[config.mk]
export PLATFORM = ihp-sg13g2
export DESIGN_NAME = pattern_det_ctrl
export DESIGN_NICKNAME = d
export VERILOG_FILES = /design/src/rtl/pattern_det_pkg.sv /design/src/rtl/pattern_match_core.sv /design/src/rtl/pattern_det_ctrl.sv
export SDC_FILE = /design/constraint.sdc
export NUM_CORES = 1
export LEC_CHECK = 0
export ABC_CLOCK_PERIOD_IN_PS = 2000
export BUFFER_PORTS_ARGS = -buffer_cell sg13g2_buf_4
export CAP_MARGIN = 5
export CORE_ASPECT_RATIO = 1.25
export CORE_MARGIN = 17
export CORE_UTILIZATION = 59
export CTS_BUF_LIST = sg13g2_buf_16
export CTS_CLUSTER_SIZE = 5
export DETAILED_ROUTE_END_ITERATION = 7
export GPL_TIMING_DRIVEN = 0
export PLACE_DENSITY = 0.88
export SKIP_LAST_GASP = 1
export SLEW_MARGIN = 10
export SYNTH_ARGS = -nofsm -noshare
export SYNTH_HDL_FRONTEND = slang
export SYNTH_SLANG_ARGS = --single-unit
export TNS_END_PERCENT = 20
[constraint.sdc]
create_clock -name clk -period 2 [get_ports clk]
set_input_delay 0.2 -clock clk [delete_from_list [all_inputs] [get_ports clk]]
set_output_delay 0.2 -clock clk [all_outputs]
set_load 0.1 [all_outputs]
[src/rtl/pattern_det_pkg.sv]
// ============================================================================
// pattern_det_pkg : shared types and constants for the pattern detector
// Revision: 1.0
// ============================================================================
`default_nettype none

package pattern_det_pkg;

  localparam int LEN_W = 4;

  typedef enum logic [1:0] {
    IDLE = 2'd0,
    RUN  = 2'd1,
    DONE = 2'd2
  } state_t;

  localparam logic [1:0] ST_CFGERR  = 2'b00;
  localparam logic [1:0] ST_TARGET  = 2'b01;
  localparam logic [1:0] ST_TIMEOUT = 2'b10;
  localparam logic [1:0] ST_ABORT   = 2'b11;

endpackage

`default_nettype wire

[src/rtl/pattern_match_core.sv]
// ============================================================================
// pattern_match_core : serial history register with len-masked pattern compare
// Revision: 1.0
// ============================================================================
`default_nettype none

module pattern_match_core
  import pattern_det_pkg::*;
#(
  parameter int MAX_LEN = 8
) (
  input  logic               clk,
  input  logic               rst,
  input  logic               clr,
  input  logic               en,
  input  logic               x,
  input  logic               overlap,
  input  logic [LEN_W-1:0]   len,
  input  logic [MAX_LEN-1:0] pattern,
  output logic               match_hit,
  output logic [MAX_LEN-1:0] history
);

  logic [LEN_W-1:0]   r_fill;
  logic [LEN_W-1:0]   w_fill_new;
  logic [MAX_LEN-1:0] w_hist_new;
  logic [MAX_LEN-1:0] w_mask;

  // The hit is judged on the history as it will look after this bit shifts in.
  always_comb begin
    w_hist_new = {history[MAX_LEN-2:0], x};
    w_fill_new = (r_fill >= LEN_W'(MAX_LEN)) ? r_fill : r_fill + LEN_W'(1);
    w_mask     = '0;
    for (int i = 0; i < MAX_LEN; i++) begin
      w_mask[i] = (i < int'(len));
    end
    match_hit = en && (w_fill_new >= len) && (((w_hist_new ^ pattern) & w_mask) == '0);
  end

  always_ff @(posedge clk) begin
    if (rst || clr) begin
      history <= '0;
      r_fill  <= '0;
    end else if (en) begin
      history <= w_hist_new;
      r_fill  <= (match_hit && !overlap) ? '0 : w_fill_new;
    end
  end

endmodule

`default_nettype wire

[src/rtl/pattern_det_ctrl.sv]
// ============================================================================
// pattern_det_ctrl : config handshake, run FSM, match/timeout counters
// Optional: PATTERN_DET_BITCNT_EN adds the bit_cnt output
// Revision: 1.0
// ============================================================================
`default_nettype none

module pattern_det_ctrl
  import pattern_det_pkg::*;
#(
  parameter int MAX_LEN = 8,
  parameter int CNT_W   = 8,
  parameter int TO_W    = 16
) (
  input  logic               clk,
  input  logic               rst,
  input  logic               cfg_valid,
  output logic               cfg_ready,
  input  logic [MAX_LEN-1:0] cfg_pattern,
  input  logic [LEN_W-1:0]   cfg_len,
  input  logic               cfg_overlap,
  input  logic [CNT_W-1:0]   cfg_target,
  input  logic [TO_W-1:0]    cfg_timeout,
  input  logic               abort,
  input  logic               x,
  input  logic               x_valid,
`ifdef PATTERN_DET_BITCNT_EN
  output logic [15:0]        bit_cnt,
`endif
  output logic               busy,
  output logic               match,
  output logic [CNT_W-1:0]   match_cnt,
  output logic               done,
  output logic [1:0]         status
);

  state_t             r_state;
  logic [MAX_LEN-1:0] r_pattern;
  logic [LEN_W-1:0]   r_len;
  logic               r_overlap;
  logic [CNT_W-1:0]   r_target;
  logic [TO_W-1:0]    r_timeout;
  logic [TO_W-1:0]    r_to_cnt;
  logic               r_hit;

  logic               w_accept;
  logic               w_cfg_err;
  logic               w_en;
  logic               w_hit;
  logic               w_cnt_inc;
  logic               w_to_hit;
  logic [MAX_LEN-1:0] w_history;

  assign w_accept  = (r_state == IDLE) && cfg_valid;
  assign w_cfg_err = (cfg_len == '0) || (cfg_len > LEN_W'(MAX_LEN)) || (cfg_target == '0);
  assign w_en      = (r_state == RUN) && x_valid;
  assign w_cnt_inc = r_hit && (match_cnt < r_target);
  assign w_to_hit  = (r_timeout != '0) && ((r_to_cnt + TO_W'(1)) == r_timeout);

  pattern_match_core #(
    .MAX_LEN (MAX_LEN)
  ) u_core (
    .clk       (clk),
    .rst       (rst),
    .clr       (w_accept),
    .en        (w_en),
    .x         (x),
    .overlap   (r_overlap),
    .len       (r_len),
    .pattern   (r_pattern),
    .match_hit (w_hit),
    .history   (w_history)
  );

  always_ff @(posedge clk) begin
    if (rst) begin
      r_state   <= IDLE;
      cfg_ready <= 1'b1;
      busy      <= 1'b0;
      match     <= 1'b0;
      done      <= 1'b0;
      match_cnt <= '0;
      status    <= ST_CFGERR;
      r_pattern <= '0;
      r_len     <= '0;
      r_overlap <= 1'b0;
      r_target  <= '0;
      r_timeout <= '0;
      r_to_cnt  <= '0;
      r_hit     <= 1'b0;
    end else begin
      case (r_state)
        IDLE: begin
          done  <= 1'b0;
          match <= 1'b0;
          if (cfg_valid) begin
            r_pattern <= cfg_pattern;
            r_len     <= cfg_len;
            r_overlap <= cfg_overlap;
            r_target  <= cfg_target;
            r_timeout <= cfg_timeout;
            r_to_cnt  <= '0;
            r_hit     <= 1'b0;
            match_cnt <= '0;
            status    <= ST_CFGERR;
            cfg_ready <= 1'b0;
            if (w_cfg_err) begin
              r_state <= DONE;
              done    <= 1'b1;
            end else begin
              r_state <= RUN;
              busy    <= 1'b1;
            end
          end
        end
        RUN: begin
          r_hit    <= w_hit;
          r_to_cnt <= r_to_cnt + TO_W'(1);
          match    <= w_cnt_inc;
          if (w_cnt_inc) match_cnt <= match_cnt + CNT_W'(1);
          // Target is judged on the registered count, one cycle after it lands.
          if (abort || (match_cnt == r_target) || w_to_hit) begin
            r_state <= DONE;
            busy    <= 1'b0;
            done    <= 1'b1;
            if (abort)                       status <= ST_ABORT;
            else if (match_cnt == r_target)  status <= ST_TARGET;
            else                             status <= ST_TIMEOUT;
          end
        end
        DONE: begin
          done      <= 1'b0;
          match     <= 1'b0;
          r_hit     <= 1'b0;
          cfg_ready <= 1'b1;
          r_state   <= IDLE;
        end
        default: begin
          r_state   <= IDLE;
          cfg_ready <= 1'b1;
          busy      <= 1'b0;
          done      <= 1'b0;
          match     <= 1'b0;
        end
      endcase
    end
  end

`ifdef PATTERN_DET_BITCNT_EN
  always_ff @(posedge clk) begin
    if (rst || w_accept) begin
      bit_cnt <= '0;
    end else if (w_en && (bit_cnt != 16'hFFFF)) begin
      bit_cnt <= bit_cnt + 16'd1;
    end
  end
`endif

endmodule

`default_nettype wire

[ihp-sg13g2_excerpts/config.mk]
# Some lines of ihp-sg13g2/config.mk
# The design's config.mk overrides what is set with ?=.
export DONT_USE_CELLS += \
sg13g2_lgcp_1 \
sg13g2_sighold \
sg13g2_slgcp_1 \
sg13g2_dfrbp_2
export MIN_ROUTING_LAYER    ?= Metal2
export MAX_ROUTING_LAYER    ?= Metal5
[ihp-sg13g2_excerpts/tech.lef]
# Some lines of ihp-sg13g2/lef/sg13g2_tech.lef
LAYER Metal1
  TYPE ROUTING ;
  DIRECTION HORIZONTAL ;
  PITCH 0.42 ;
  WIDTH 0.16 ;
END Metal1
LAYER Metal2
  TYPE ROUTING ;
  DIRECTION VERTICAL ;
  PITCH 0.48 ;
  WIDTH 0.20 ;
END Metal2
LAYER Metal3
  TYPE ROUTING ;
  DIRECTION HORIZONTAL ;
  PITCH 0.42 ;
  WIDTH 0.20 ;
END Metal3
LAYER Metal4
  TYPE ROUTING ;
  DIRECTION VERTICAL ;
  PITCH 0.48 ;
  WIDTH 0.20 ;
END Metal4
LAYER Metal5
  TYPE ROUTING ;
  DIRECTION HORIZONTAL ;
  PITCH 0.42 ;
  WIDTH 0.20 ;
END Metal5
# Some lines of ihp-sg13g2/lef/sg13g2_stdcell.lef
SITE CoreSite
  CLASS CORE ;
  SIZE 0.48 BY 3.78 ;
END CoreSite
[ihp-sg13g2_excerpts/setRC.tcl]
# Some lines of ihp-sg13g2/setRC.tcl
# kohm/um and pF/um, for estimates until the routed wires are extracted.
set_layer_rc -layer Metal2 -resistance 2.53519E-03 -capacitance 1.69121E-04
set_layer_rc -layer Metal3 -resistance 1.54329E-03 -capacitance 1.82832E-04
set_layer_rc -layer Metal4 -resistance 6.31424E-04 -capacitance 1.66454E-04
set_layer_rc -layer Metal5 -resistance 6.84051E-04 -capacitance 8.57431E-05
set_wire_rc -signal -resistance 2.07259E-03 -capacitance 1.73072E-04
set_wire_rc -clock -resistance 2.48603E-03 -capacitance 1.44812E-04
[ihp-sg13g2_excerpts/cells.lib]
/* An excerpt, not the whole library; the values are those that the flow read. It holds, for a
   selection of cell families, the type with the most instances after synthesis of the first run.
   Some cells of the worst setup path after synthesis of the first run are included. Some of that
   path's arcs have their delay table, in full. Everything else is left out. */
/* ihp-sg13g2/lib/sg13g2_stdcell_typ_1p20V_25C.lib */
library (sg13g2_stdcell_typ_1p20V_25C) {
  delay_model : table_lookup;
  capacitive_load_unit (1,pf);
  leakage_power_unit : "1pW";
  time_unit : "1ns";
  voltage_unit : "1V";
  nom_temperature : 25;
  nom_voltage : 1.2;
  operating_conditions (sg13g2_stdcell_typ_1p20V_25C) {
    process : 1;
    temperature : 25;
    voltage : 1.2;
  }
  lu_table_template (TIMING_DELAY_7x7ds1) {
    variable_1 : input_net_transition;
    variable_2 : total_output_net_capacitance;
  }
  cell (sg13g2_a21oi_1) {
    area : 9.072;
    cell_leakage_power : 114.477;
    pin (Y) {
      direction : "output";
      function : "!((A1*A2)+B1)";
    }
    pin (A1) {
      direction : "input";
      capacitance : 0.00301392;
    }
    pin (A2) {
      direction : "input";
      capacitance : 0.00304949;
    }
    pin (B1) {
      direction : "input";
      capacitance : 0.00287829;
    }
  }
  cell (sg13g2_buf_1) {
    area : 7.2576;
    cell_leakage_power : 110.317;
    pin (X) {
      direction : "output";
      function : "A";
    }
    pin (A) {
      direction : "input";
      capacitance : 0.00226339;
    }
  }
  cell (sg13g2_dfrbpq_1) {
    area : 48.9888;
    cell_leakage_power : 510.516;
    pin (Q) {
      direction : "output";
      function : "IQ";
      timing () {
        related_pin : "CLK";
        timing_sense : non_unate;
        timing_type : rising_edge;
        cell_rise (TIMING_DELAY_7x7ds1) {
          index_1 ("0.0186, 0.0966, 0.174, 0.3294, 0.6408, 1.263, 2.5074");
          index_2 ("0.001, 0.0234, 0.039, 0.0648, 0.108, 0.18, 0.3");
          values ( \
            "0.156312, 0.221556, 0.264872, 0.336742, 0.456284, 0.655461, 0.98727", \
            "0.193883, 0.259702, 0.303134, 0.374646, 0.494267, 0.693571, 1.02603", \
            "0.219552, 0.28525, 0.328671, 0.400172, 0.519756, 0.718981, 1.05283", \
            "0.258003, 0.323679, 0.367198, 0.438686, 0.558207, 0.75734, 1.0894", \
            "0.313349, 0.378983, 0.422406, 0.494019, 0.613563, 0.812697, 1.14462", \
            "0.389671, 0.455303, 0.498808, 0.570266, 0.689911, 0.889149, 1.22102", \
            "0.492522, 0.55849, 0.601935, 0.673454, 0.793027, 0.992345, 1.32417" \
          );
        }
      }
    }
    pin (CLK) {
      direction : "input";
      capacitance : 0.00276968;
    }
    pin (D) {
      direction : "input";
      capacitance : 0.00141962;
    }
    pin (RESET_B) {
      direction : "input";
      capacitance : 0.00508666;
    }
    ff (IQ,IQN) {
      clear : "RESET_B'";
      clocked_on : "CLK";
      next_state : "D";
    }
  }
  cell (sg13g2_nand2_1) {
    area : 7.2576;
    cell_leakage_power : 81.2456;
    pin (Y) {
      direction : "output";
      function : "!(A*B)";
    }
    pin (A) {
      direction : "input";
      capacitance : 0.00288593;
    }
    pin (B) {
      direction : "input";
      capacitance : 0.00297812;
    }
  }
  cell (sg13g2_or4_1) {
    area : 14.5152;
    pin (X) {
      direction : "output";
      function : "(A+B+C+D)";
      timing () {
        related_pin : "C";
        timing_sense : positive_unate;
        timing_type : combinational;
        cell_rise (TIMING_DELAY_7x7ds1) {
          index_1 ("0.0186, 0.0966, 0.174, 0.3294, 0.6408, 1.263, 2.5074");
          index_2 ("0.001, 0.0234, 0.039, 0.0648, 0.108, 0.18, 0.3");
          values ( \
            "0.0632132, 0.130249, 0.173918, 0.24555, 0.365473, 0.564828, 0.896996", \
            "0.102769, 0.170499, 0.214187, 0.285998, 0.4058, 0.605662, 0.937769", \
            "0.128953, 0.197958, 0.241579, 0.313362, 0.433222, 0.632724, 0.965136", \
            "0.166645, 0.238558, 0.282223, 0.353139, 0.472999, 0.672387, 1.00463", \
            "0.218197, 0.297693, 0.340291, 0.411782, 0.531477, 0.730495, 1.06269", \
            "0.285705, 0.380594, 0.42176, 0.493024, 0.612036, 0.811305, 1.14276", \
            "0.365937, 0.482536, 0.530753, 0.601807, 0.721045, 0.919999, 1.25189" \
          );
        }
      }
    }
    pin (A) {
      direction : "input";
      capacitance : 0.00258785;
    }
    pin (B) {
      direction : "input";
      capacitance : 0.00249715;
    }
    pin (C) {
      direction : "input";
      capacitance : 0.00246439;
    }
    pin (D) {
      direction : "input";
      capacitance : 0.00238229;
    }
  }
}
Word level (Yosys, flattened, before mapping)

Index checks and enable logic that the tools add are counted.

Latch bits: 0
Bits of input ports: 43
Memory bits (writable): 0
Register bits after elaboration: 81
Output and inout bits: 14
Memory bits (read-only): 0
Memories: 0
Logic and storage cells: 99

Add/subtract/negate cells: 3
Multiplexer cells: 27
$mul: 0
Reduce and logical (&&, ||, !) cells: 29
Divide/modulo/power cells: 0
Shift-type cells: 0
Order comparisons: 12
Equality and inequality tests: 8
Bitwise gates (word level): 4

Operator list:

| operator              | count |
|---|---|
| $pmux 16 s2           | 1 |
| $add 16x1->16 const B | 1 |
| $eq 16x16->1          | 1 |
| $logic_not 8->1       | 2 |
| $lt 3x4->1 const A    | 4 |
| $mux 16               | 1 |
| $mux 8                | 2 |
| $pmux 8 s2            | 1 |
| $reduce_bool 16->1    | 1 |
| $mux 2                | 7 |
| $reduce_and 2->1      | 5 |
| $add 8x1->8 const B   | 1 |
| $and 8x8->8           | 1 |
| $eq 8x8->1            | 1 |
| $lt 1x4->1 const A    | 2 |
| $lt 2x4->1 const A    | 2 |
| $lt 8x8->1            | 1 |
| $mux 4                | 2 |
| $pmux 2 s2            | 2 |
| $xor 8x8->8           | 1 |
| $logic_and 1x1->1     | 7 |
| $mux 1                | 7 |
| $ne 2x2->1 const B    | 3 |
| $pmux 1 s3            | 2 |
| 18 further kinds      | 25 |

Logic depth before layout (Yosys ltp)

Gate-level depths: netlist of the first run.

Word-level depth: 7
Depth in mapped cells: 10
Depth with buffers taken out: 7

Cells and area by module

A second synthesis of the first run with hierarchy kept.

Cell total of the unflattened synthesis: 606
Area, all modules: 8975.4 µm²

By module, submodules not included:

| module             | cells each | area an instance (µm²) | sequential area each (µm²) | instances |
|---|---|---|---|---|
| pattern_det_ctrl   | 506        | 7516.7                 | 3429.2                     | 1 |
| pattern_match_core | 100        | 1458.7                 | 587.9                      | 1 |

Worst setup path after synthesis of the first run

OpenSTA, ideal clock, no wires.

Path type: register to register
Start: register match_cnt[2]
End: register match_cnt[6]
Buffers on the path: 2
Clock period less this slack: 1724 ps
Data arrival time: 1598 ps
Library setup time: 126 ps
Stages on the path, launching flop included: 10
Slack: 276 ps
Data required time: 1874 ps
Cell sequence: dfrbpq_1 > buf_1 > xor2_1 > a221oi_1 > a221oi_1 > or4_1 > nand4_1 > buf_1 > or3_1 > a21oi_1

Longest elaborated chain between the ends: 4
Elaborated cells between the ends (all ways): 7
Classes of those cells: add/sub (1); order compare (1); eq/ne (1); mux (2); reduce/logical (2)

Ends and longest elaborated chain:

| item                       | line                    | text |
|---|---|---|
| from (decl)                | pattern_det_ctrl.sv:32  | `output logic [CNT_W-1:0] match_cnt,` |
| from (signal assigned)     | pattern_det_ctrl.sv:120 | `if (w_cnt_inc) match_cnt <= match_cnt + CNT_W'(1);` |
| $lt 8x8->1                 | pattern_det_ctrl.sv:57  | `assign w_cnt_inc = r_hit && (match_cnt < r_target);` |
| $logic_and 1x1->1          | pattern_det_ctrl.sv:57  |  |
| $ne 2x2->1 (no line)       | n/a                     |  |
| $reduce_and 3->1 (no line) | n/a                     |  |

Several ways; a longest one is shown, not always the timed one. The select of a mux whose other input is x is not followed.
A chain may end at the register's enable or synchronous reset.

Worst setup path in the final report of the first run

Start: register r_to_cnt[7]
End: register r_state[1]

Longest elaborated chain between the ends: 6

Ends and longest elaborated chain:

| item                       | line                    | text |
|---|---|---|
| from (decl)                | pattern_det_ctrl.sv:43  | `logic [TO_W-1:0] r_to_cnt;` |
| from (signal assigned)     | pattern_det_ctrl.sv:118 | `r_to_cnt <= r_to_cnt + TO_W'(1);` |
| $add 16x1->16              | pattern_det_ctrl.sv:58  | `assign w_to_hit = (r_timeout != '0) && ((r_to_cnt + TO_W'(1)) == r_timeout);` |
| $eq 16x16->1               | pattern_det_ctrl.sv:58  |  |
| $logic_and 1x1->1          | pattern_det_ctrl.sv:58  |  |
| $logic_or 1x1->1           | pattern_det_ctrl.sv:122 | `if (abort \|\| (match_cnt == r_target) \|\| w_to_hit) begin` |
| $ne 2x1->1 (no line)       | n/a                     |  |
| $reduce_and 2->1 (no line) | n/a                     |  |
| to (signal assigned)       | pattern_det_ctrl.sv:123 | `r_state <= DONE;` |
| to (signal assigned)       | pattern_det_ctrl.sv:136 | `r_state <= IDLE;` |
| to (signal assigned)       | pattern_det_ctrl.sv:139 | `r_state <= IDLE;` |
| to (decl)                  | pattern_det_ctrl.sv:37  | `state_t r_state;` |

Every way passes these cells.

Cells and area after synthesis of the first run, for the excerpt's cell types

Cells by type:

| cell                          | count | area (µm²) |
|---|---|---|
| nand2_1                       | 115   | 834.6 |
| dfrbpq_1                      | 81    | 3968.1 |
| a21oi_1                       | 76    | 689.5 |
| buf_1                         | 39    | 283.0 |
| or4_1                         | 5     | 72.6 |
| types not in the excerpt (31) | 280   | 2975.2 |
| all cells                     | 596   | 8823.0 |

Slew, load and delay along the worst setup path after synthesis of the first run

OpenSTA, ideal clock, no wires.

Path type: register to register
Clock arrival at the launching flip-flop: 0.0000 ns

Arcs:

| cell     | pins     | transitions  | input transition (ns) | load capacitance (pF) | arc delay (ns) | arrival at the output (ns) |
|---|---|---|---|---|---|---|
| dfrbpq_1 | CLK to Q | rise to rise | 0.0000                | 0.1023                | 0.4314         | 0.4314 |
| buf_1    | A to X   | rise to rise | 0.4194                | 0.0286                | 0.2305         | 0.6620 |
| xor2_1   | B to X   | rise to rise | 0.1277                | 0.0029                | 0.1260         | 0.7880 |
| a221oi_1 | C1 to Y  | rise to fall | 0.0550                | 0.0054                | 0.0490         | 0.8369 |
| a221oi_1 | B1 to Y  | fall to rise | 0.0851                | 0.0060                | 0.1634         | 1.0003 |
| or4_1    | C to X   | rise to rise | 0.1442                | 0.0118                | 0.1518         | 1.1521 |
| nand4_1  | C to Y   | rise to fall | 0.0609                | 0.0022                | 0.1030         | 1.2552 |
| buf_1    | A to X   | fall to fall | 0.1211                | 0.0155                | 0.1287         | 1.3839 |
| or3_1    | B to X   | fall to fall | 0.0586                | 0.0030                | 0.1493         | 1.5332 |
| a21oi_1  | A2 to Y  | fall to rise | 0.0390                | 0.0014                | 0.0647         | 1.5979 |

Data arrival time: 1.5979 ns
Data required time: 1.8744 ns
Slack: 0.2765 ns

==> results of run 1 <==
==> per-stage QoR <==
step	hold WS, ns	area, sq um
after floorplan	0.277	9400
after global placement	0.291	10200
after detailed placement	0.298	10400
after CTS	0.140	11200
after global routing	0.122	11200
final	0.159	11200
==> synthesized netlist by cell type (3+ instances only) <==
library cell	n	area share
nand2_1	115	0.095
dfrbpq_1	81	0.45
a21oi_1	76	0.078
buf_1	39	0.032
nor2_1	39	0.032
o21ai_1	35	0.036
nor2b_1	20	0.021
nor3_1	19	0.020
inv_1	16	0.0099
and2_1	15	0.015
xnor2_1	15	0.025
xor2_1	14	0.023
a22oi_1	11	0.014
or2_1	10	0.010
nor4_1	9	0.011
nand2b_1	8	0.0082
nand4_1	8	0.0099
a21o_1	7	0.010
a221oi_1	7	0.012
and4_1	6	0.0099
nand3b_1	6	0.0086
and3_1	5	0.0072
buf_4	5	0.0082
nand3_1	5	0.0051
or4_1	5	0.0082
buf_8	4	0.011
buf_2	3	0.0031
mux2_1	3	0.0062
==> final timing paths <==
kind / from / end / cells after the start
setup / recovery: r_to_cnt[7] / r_state[1] / 8
hold reg to reg: r_to_cnt[14] / r_to_cnt[14] / 2
setup reg to reg: r_to_cnt[7] / r_state[1] / 8
hold / removal: cfg_timeout[0] / r_timeout[0] / 3
==> tightest hold or removal path, delay by kind of cell <==
kind / cells / cell delay, ns
compound gates: 1 / 0.05
simple gates: 1 / 0.03
buf+inv: 1 / 0.06
==> report_power, final <==
part	total [mW]	switching (mW)	internal, mW
Sequential	2.31	0.0362	2.27
Clock	1.80	0.553	1.25
Combinational	0.407	0.245	0.162
Total	4.52	0.834	3.68
==> kinds of logic after synthesis <==
| group | after synthesis | synth area share |
|---|---|---|
| compound gates | 137 | 0.151 |
| xor+xnor | 29 | 0.0477 |
| buf+inv | 68 | 0.0691 |
| flops | 81 | 0.450 |
| mux | 4 | 0.0105 |
| other cells | 1 | 0.000823 |
| simple gates | 276 | 0.271 |
==> registers in the layout (all words and copies together) (netlist names) <==
| signal | cells |
|---|---|
| u_core.history | 7 |
| match | 1 |
| cfg_ready | 1 |
| match_cnt | 8 |
| busy | 1 |
| r_timeout | 16 |
| r_len | 4 |
| u_core.r_fill | 4 |
| r_to_cnt | 16 |
| r_state | 2 |
| r_hit | 1 |
| status | 2 |
| done | 1 |
| r_pattern | 8 |
| r_overlap | 1 |
| r_target | 8 |
==> metal layers <==
| metal | wire, um | vias up | share of wire | GRT usage |
|---|---|---|---|---|
| Metal4 | 2050 | 5 | 0.11 | 0.00967 |
| Metal1 | - | 2387 | - | - |
| Metal3 | 6530 | 301 | 0.34 | 0.136 |
| Metal5 | 41 | - | 0.0021 | 0 |
| Metal2 | 10700 | 2203 | 0.55 | 0.321 |
==> layout make-up <==
class,count,area [sq um],share of cell area
Timing Repair Buffer,81,987,0.0878
Inverter,16,87.1,0.00775
Buffer,52,523,0.0465
Multi-Input combinational cell,446,4240,0.377
Sequential cell,81,3970,0.353
Clock inverter,15,81.6,0.00726
Clock buffer,17,771,0.0686
Tie cell,81,588,0.0523
==> impl_results.md, run 1 <==
* Status: complete, but fails checks
* Failing checks: max-fanout violations
* Fin Setup TNS at 0 ns
* Clk root buf: buf_16
* H-tree depth at 4
* Hold_buf cts at 0
* Post-Place Setup Slack at 0.207 ns
* Core Area at 14400 sq um
* CTS tree: done
* FF+latch count, synth at 81
* Post-Syn Area at 8820 sq um
* Post-DR vias/cell at 6.21
* Die H at 171 um
* Crit-path leading delay family: simple AND/OR/NAND/NOR gates
* Critical path peak fanout at 8
* Max-fanout violation count at 1
* Total wire length at 19.3 mm
* Cells after Synth at 596
* Total grt overflow at 0
* 1st-iter DRT viols at 371
* Setup violations, final at 0
* Clock sink total at 81
* Startpoint types: register
* Syn-to-layout area delta at 27.4%
* Seq/Total Area, Yosys at 0.450
* Gr usage total at 0.111
* Buf/Inv on CP at 1
* Worst slew pin tran at 0.336 ns
* GPL Wtd Cong at 0.512
* Max IR drop VDD at 5.60 mV
* Number of I/O port buffers at 55
* Fin worst setup slack at 0.126 ns
* Rel. slew slack at 0.866
* Die area at 24500 sq um
* Clk pin slew, worst setup/hold paths at 0.02 ns
* Antenna violations before repair at 0
* Setup bufs post-CTS at 0
* FMAX at 534 MHz
* I/O pins at 57
* Netlist cell types at 36
* Worst setup EP type: register
* Power Dens Cells at 402 nW/um^2
* HP Class: in2reg
* Post-Place Cells at 757
* Crit-path cells: buf_16, nand4_1, nor4_2, xnor2_1, nand2_1, a221oi_1, a21o_2, nor2b_2
* Post_cts resized at 0
* Main synth FF type: dfrbpq_1
* Fillers at 604
* First-pass GRT wire length at 30.6 mm
* Final ANT Viol Nets at 0
* Num CTS Buffers at 17
* CP max stage cell: nor4_2
* Fin cells at 789
* Detailed Place HPWL at 14.9 mm
* Fin Clk Skew at 0.0109 ns
* Row count at 35
* Fraction of layout cells with a size suffix above 1 at 0.114
* Setup CP Type: reg2reg
* Max-capacitance violation count at 0
* Wirelength per Cell at 24.5 um
* Clock insertion delay at the later pin of the skew report at 0.22 ns
* ANT cells at 0
* Critical path required time at 2.09 ns
* Lkg Pwr at 277 nW
* Final Hold Viols at 0
* N_taps at 0
* Min Tclk post-route at 1.87 ns
* Tcrit/Tclk final at 0.937
* Unrepaired setup endpoints after global routing: false
* CTS Buffer Depth at 2
* Most frequent cells in the layout: 115 x nand2_1, 81 x dfrbpq_1, 81 x tiehi, 76 x a21oi_1, 65 x buf_1
* Final Slew Violations at 0
* YS warnings at 1
* Slowest stage delay, CP at 0.38 ns
* Avg Inst Size Synth at 14.8 sq um
* R2r setup slk at 0.13 ns
* Final Net Count at 819
* Most common cell after layout, fill and taps aside: nand2_1
* Total chip power at 4.52 mW
* Post-route DRC violation count at 0
* Post-Route Utilization at 0.780
* Crit path DAT at 1.97 ns
* Largest net degree at the start of global routing at 17
* DR pass1 iterations at 5
* Via count at 4896
* Chip Width at 143 um
* Vias in the first global route at 4535
* Initial core utilization at 0.612
(Power assumes the default switching activity.)
==> run 2, diff against run 1 <==
--- a/config.mk
+++ b/config.mk
@@ -5,17 +5,18 @@
 export SDC_FILE = /design/constraint.sdc
 export NUM_CORES = 1
 export LEC_CHECK = 0
-export ABC_CLOCK_PERIOD_IN_PS = 2000
+export ABC_CLOCK_PERIOD_IN_PS = 2400
 export BUFFER_PORTS_ARGS = -buffer_cell sg13g2_buf_4
 export CAP_MARGIN = 5
 export CORE_ASPECT_RATIO = 1.25
 export CORE_MARGIN = 17
-export CORE_UTILIZATION = 59
+export CORE_UTILIZATION = 60
 export CTS_BUF_LIST = sg13g2_buf_16
 export CTS_CLUSTER_SIZE = 5
 export DETAILED_ROUTE_END_ITERATION = 7
 export GPL_TIMING_DRIVEN = 0
-export PLACE_DENSITY = 0.88
+export PLACE_DENSITY = 0.89
+export SKIP_CTS_REPAIR_TIMING = 1
 export SKIP_LAST_GASP = 1
 export SLEW_MARGIN = 10
 export SYNTH_ARGS = -nofsm -noshare
==> constraint.sdc (replaced) <==
create_clock -name clk -period 2.4 [get_ports clk]
set_input_delay 0.24 -clock clk [delete_from_list [all_inputs] [get_ports clk]]
set_output_delay 0.24 -clock clk [all_outputs]
set_load 0.1 [all_outputs]
==> impl_results.md, run 2 (synthesis results as in run 1) <==
* Clock sink total at 81
* Chip Width at 142 um
* Worst slew pin tran at 0.344 ns
* Max IR drop VDD at 7.61 mV
* Largest net degree at the start of global routing at 17
* Final Slew Violations at 0
* Critical path required time at 2.49 ns
* Fin cells at 789
* Post-DR vias/cell at 6.16
* Status: complete, but fails checks
* Clock insertion delay at the later pin of the skew report at 0.21 ns
* Total grt overflow at 0
* Fraction of layout cells with a size suffix above 1 at 0.114
* Area after DPL at 10400 sq um
* Post-Place Cells at 757
* DR pass1 iterations at 4
* Most frequent cells in the layout: 115 x nand2_1, 81 x dfrbpq_1, 81 x tiehi, 76 x a21oi_1, 65 x buf_1
* Design Area, Final at 11200 sq um
* Number of I/O port buffers at 55
* H-tree depth at 4
* ANT cells at 0
* Biggest regs: r_timeout: 16 flops, r_to_cnt: 16 flops
* Wirelength per Cell at 24.0 um
* Fin Clk Skew at 0.0115 ns
* Die area at 24200 sq um
* Worst setup EP type: register
* Die H at 170 um
* I/O pins at 57
* GPL Wtd Cong at 0.521
* Row count at 35
* Clk pin slew, worst setup/hold paths at 0.02 ns
* Most common cell after layout, fill and taps aside: nand2_1
* Gr usage total at 0.110
* Clk root buf: buf_16
* CTS Buffer Depth at 2
* Core Area at 14300 sq um
* Failing checks: max-fanout violations
* Setup CP Type: reg2reg
* Tcrit/Tclk final at 0.763
* Final Hold Viols at 0
* Min Tclk post-route at 1.83 ns
* Detailed Place HPWL at 14.5 mm
* R2r setup slk at 0.57 ns
* Setup violations, final at 0
* HP Class: in2reg
* FMAX at 546 MHz
* CP max stage cell: nor4_2
* Initial core utilization at 0.618
* Crit-path cells: buf_4, buf_1, nand4_1, buf_4, nor4_2, xnor2_1, nand2_1, a221oi_1, nand2_1, a21o_1
* Post-route DRC violation count at 0
* Max-fanout violation count at 1
* Fin Setup TNS at 0 ns
* Lkg Pwr at 275 nW
* Via count at 4857
* Startpoint types: register
* N_taps at 0
* 1st-iter DRT viols at 435
* CTS tree: done
* Power Dens Cells at 334 nW/um^2
* Num CTS Buffers at 17
* Vias in the first global route at 4618
* Total chip power at 3.76 mW
* Crit path DAT at 1.93 ns
* Critical path peak fanout at 8
* Unrepaired setup endpoints after global routing: false
* Final Net Count at 819
* Slowest stage delay, CP at 0.27 ns
* Max-capacitance violation count at 0
* Hold_ws at 0.196 ns
* Antenna violations before repair at 0
* Rel. slew slack at 0.863
* Final ANT Viol Nets at 0
* Total wire length at 19.0 mm
* First-pass GRT wire length at 30.4 mm
* Syn-to-layout area delta at 27.4%
==> run 2: cell type report <==
| class | instances | area, sq um |
|---|---|---|
| repair buffers | 81 | 987 |
| multi-input cells | 446 | 4240 |
| flip-flops and latches | 81 | 3970 |
| clock inverters | 15 | 81.6 |
| fillers | 554 | 3040 |
| clock buffers | 17 | 771 |
| inverters | 16 | 87.1 |
| plain buffers | 52 | 523 |
| tie cells | 81 | 588 |
==> run 2: worst paths after layout <==
path                   from            to  cells past startpoint
max             r_to_cnt[2]     status[0]                     10
min          cfg_timeout[1]  r_timeout[1]                      3
max reg2reg     r_to_cnt[2]     status[0]                     10
min reg2reg           r_hit         r_hit                      2
==> run 2: report_power, final <==
part | internal (mW) | switching [mW] | total, mW
Sequential | 1.89 | 0.0304 | 1.93
Combinational | 0.135 | 0.203 | 0.338
Clock | 1.04 | 0.455 | 1.49
Total | 3.07 | 0.689 | 3.76
==> run 2: critical path, delay by kind of cell (launching register included) <==
kind            cells  cell delay [ns]
xor+xnor            1             0.15
buf+inv             3             0.36
compound gates      2             0.34
simple gates        4             0.68
flops               1             0.17
==> run 2: metal layers <==
| layer | GRT usage | vias to the layer above | part of all wire | wire, um |
|---|---|---|---|---|
| Metal1 | - | 2379 | - | - |
| Metal2 | 0.307 | 2186 | 0.54 | 10300 |
| Metal3 | 0.137 | 292 | 0.35 | 6720 |
| Metal4 | 0.0148 | 0 | 0.10 | 1940 |
| Metal5 | 0 | - | 0 | 0 |
==> run 2: metrics by stage <==
stage               utilization  setup slack, ns
floorplan                     -            0.676
global placement          0.714            0.721
detailed placement        0.727            0.633
CTS                       0.787            0.585
global route              0.787            0.403
finish                    0.787            0.568
==> run 3, diff against run 2 <==
--- a/config.mk
+++ b/config.mk
@@ -5,17 +5,17 @@
 export SDC_FILE = /design/constraint.sdc
 export NUM_CORES = 1
 export LEC_CHECK = 0
-export ABC_CLOCK_PERIOD_IN_PS = 2400
+export ABC_CLOCK_PERIOD_IN_PS = 1550
 export BUFFER_PORTS_ARGS = -buffer_cell sg13g2_buf_4
 export CAP_MARGIN = 5
 export CORE_ASPECT_RATIO = 1.25
 export CORE_MARGIN = 17
-export CORE_UTILIZATION = 60
+export CORE_UTILIZATION = 54
 export CTS_BUF_LIST = sg13g2_buf_16
 export CTS_CLUSTER_SIZE = 5
 export DETAILED_ROUTE_END_ITERATION = 7
 export GPL_TIMING_DRIVEN = 0
-export PLACE_DENSITY = 0.89
+export PLACE_DENSITY = 0.85
 export SKIP_CTS_REPAIR_TIMING = 1
 export SKIP_LAST_GASP = 1
 export SLEW_MARGIN = 10
==> constraint.sdc (replaced) <==
create_clock -name clk -period 1.55 [get_ports clk]
set_input_delay 0.155 -clock clk [delete_from_list [all_inputs] [get_ports clk]]
set_output_delay 0.155 -clock clk [all_outputs]
set_load 0.1 [all_outputs]
==> impl_results.md, run 3 (synthesis results as in run 1) <==
* DR pass1 iterations at 5
* Max IR drop VDD at 4.61 mV
* Final Slew Violations at 0
* Wirelength per Cell at 24.5 um
* Fin Setup TNS at -0.0693 ns
* Antenna violations before repair at 0
* Gr usage total at 0.104
* Total chip power at 5.85 mW
* Number of I/O port buffers at 55
* Clock sink total at 81
* Chip Width at 148 um
* I/O pins at 57
* Final Net Count at 836
* Fin cells at 806
* Via count at 4924
* Metal4 WL at 2.07 mm
* Largest net degree at the start of global routing at 17
* Register Area at 3990 sq um
* Most common cell after layout, fill and taps aside: nand2_1
* N_taps at 0
* Multi-input logic area at 4270 sq um
* 1st-iter DRT viols at 481
* Unrepaired setup endpoints after global routing: true
* Setup CP Type: reg2reg
* Lkg Pwr at 359 nW
* Fillers at 697
* Row count at 37
* Post-route DRC violation count at 0
* FMAX at 635 MHz
* Setup violations, final at 4
* Max-fanout violation count at 1
* Post-DR vias/cell at 6.11
* Critical path required time at 1.63 ns
* Final Hold Viols at 0
* GPL Wtd Cong at 0.492
* Clock insertion delay at the later pin of the skew report at 0.22 ns
* Clk root buf: buf_16
* Top layer in use: Metal5
* First-pass GRT wire length at 30.3 mm
* Failing checks: max-fanout violations, negative setup slack
* Worst slew pin tran at 0.241 ns
* Clk pin slew, worst setup/hold paths at 0.02 ns
* Hold_ws at 0.104 ns
* Most frequent cells in the layout: 114 x nand2_1, 81 x tiehi, 74 x a21oi_1, 69 x dfrbpq_1, 68 x buf_1
* Min Tclk post-route at 1.57 ns
* Status: complete, but fails checks
* Vias in the first global route at 4614
* Total grt overflow at 0
* Initial core utilization at 0.555
* Biggest regs: r_timeout: 16 flops, r_to_cnt: 16 flops
* Die area at 26200 sq um
* Max-capacitance violation count at 0
* Detailed Place HPWL at 14.8 mm
* Post-Place Cells at 757
* Core Area at 15900 sq um
* Power Dens Cells at 509 nW/um^2
* H-tree depth at 4
* Crit path DAT at 1.65 ns
* CTS Buffer Depth at 2
* Critical path peak fanout at 7
* Fraction of layout cells with a size suffix above 1 at 0.153
* Tcrit/Tclk final at 1.02
* Total wire length at 19.8 mm
* Fin Clk Skew at 0.0137 ns
* ANT cells at 0
* HP Class: in2reg
* Die H at 177 um
* CTS tree: done
* Metal3 wire length at 7.01 mm
* Startpoint types: register
* Worst setup EP type: register
* Metal2 WL at 10.7 mm
* Num CTS Buffers at 17
* Final ANT Viol Nets at 0
* Syn-to-layout area delta at 30.2%
* Fin worst setup slack at -0.0240 ns
* Rel. slew slack at 0.904
[run 3: metrics by stage]
step / worst slack, ns / util / cell area (sq um)
3_5_place_dp: -0.188 / 0.654 / 10400
6_report: -0.0240 / 0.722 / 11500
3_3_place_gp: -0.132 / 0.642 / 10200
5_1_grt: -0.131 / 0.722 / 11500
4_1_cts: -0.213 / 0.707 / 11300
2_1_floorplan: 0.00420 / - / 9410
[run 3: area by class of cell]
type / count / area share
clock buffers: 17 / 0.0671
multi-input cells: 446 / 0.372
flip-flops and latches: 81 / 0.347
plain buffers: 47 / 0.0428
tie cells: 81 / 0.0512
clock inverters: 15 / 0.00710
inverters: 16 / 0.00758
repair buffers: 103 / 0.105
[run 3: power by group]
part | switching, mW | internal [mW]
logic | 0.323 | 0.221
registers | 0.0467 | 2.94
clock network | 0.708 | 1.61
total | 1.08 | 4.77
[run 3: final timing paths]
path / depth (start not counted) / startpoint / slack (ns) / end
worst max-delay path: 10 / r_to_cnt[4] / -0.02 / busy
worst min-delay path: 3 / cfg_timeout[6] / 0.10 / r_timeout[6]
worst max register to register: 10 / r_to_cnt[4] / -0.02 / busy
worst min register to register: 2 / r_pattern[3] / 0.31 / r_pattern[3]
[run 3: worst max-delay path: stages, from the launching register on]
cell,delay [ns]
dfrbpq_1,0.18
buf_8,0.08
nand4_1,0.13
buf_4,0.12
nor4_2,0.15
buf_2,0.12
xnor2_1,0.09
nand2_1,0.06
a221oi_1,0.24
a21o_2,0.19
a221oi_1,0.07
[run 3: routing by layer]
metal	global-route usage	vias to the layer above
Metal1	-	2409
Metal3	0.132	300
Metal4	0.0120	4
Metal2	0.291	2211
Metal5	0	-
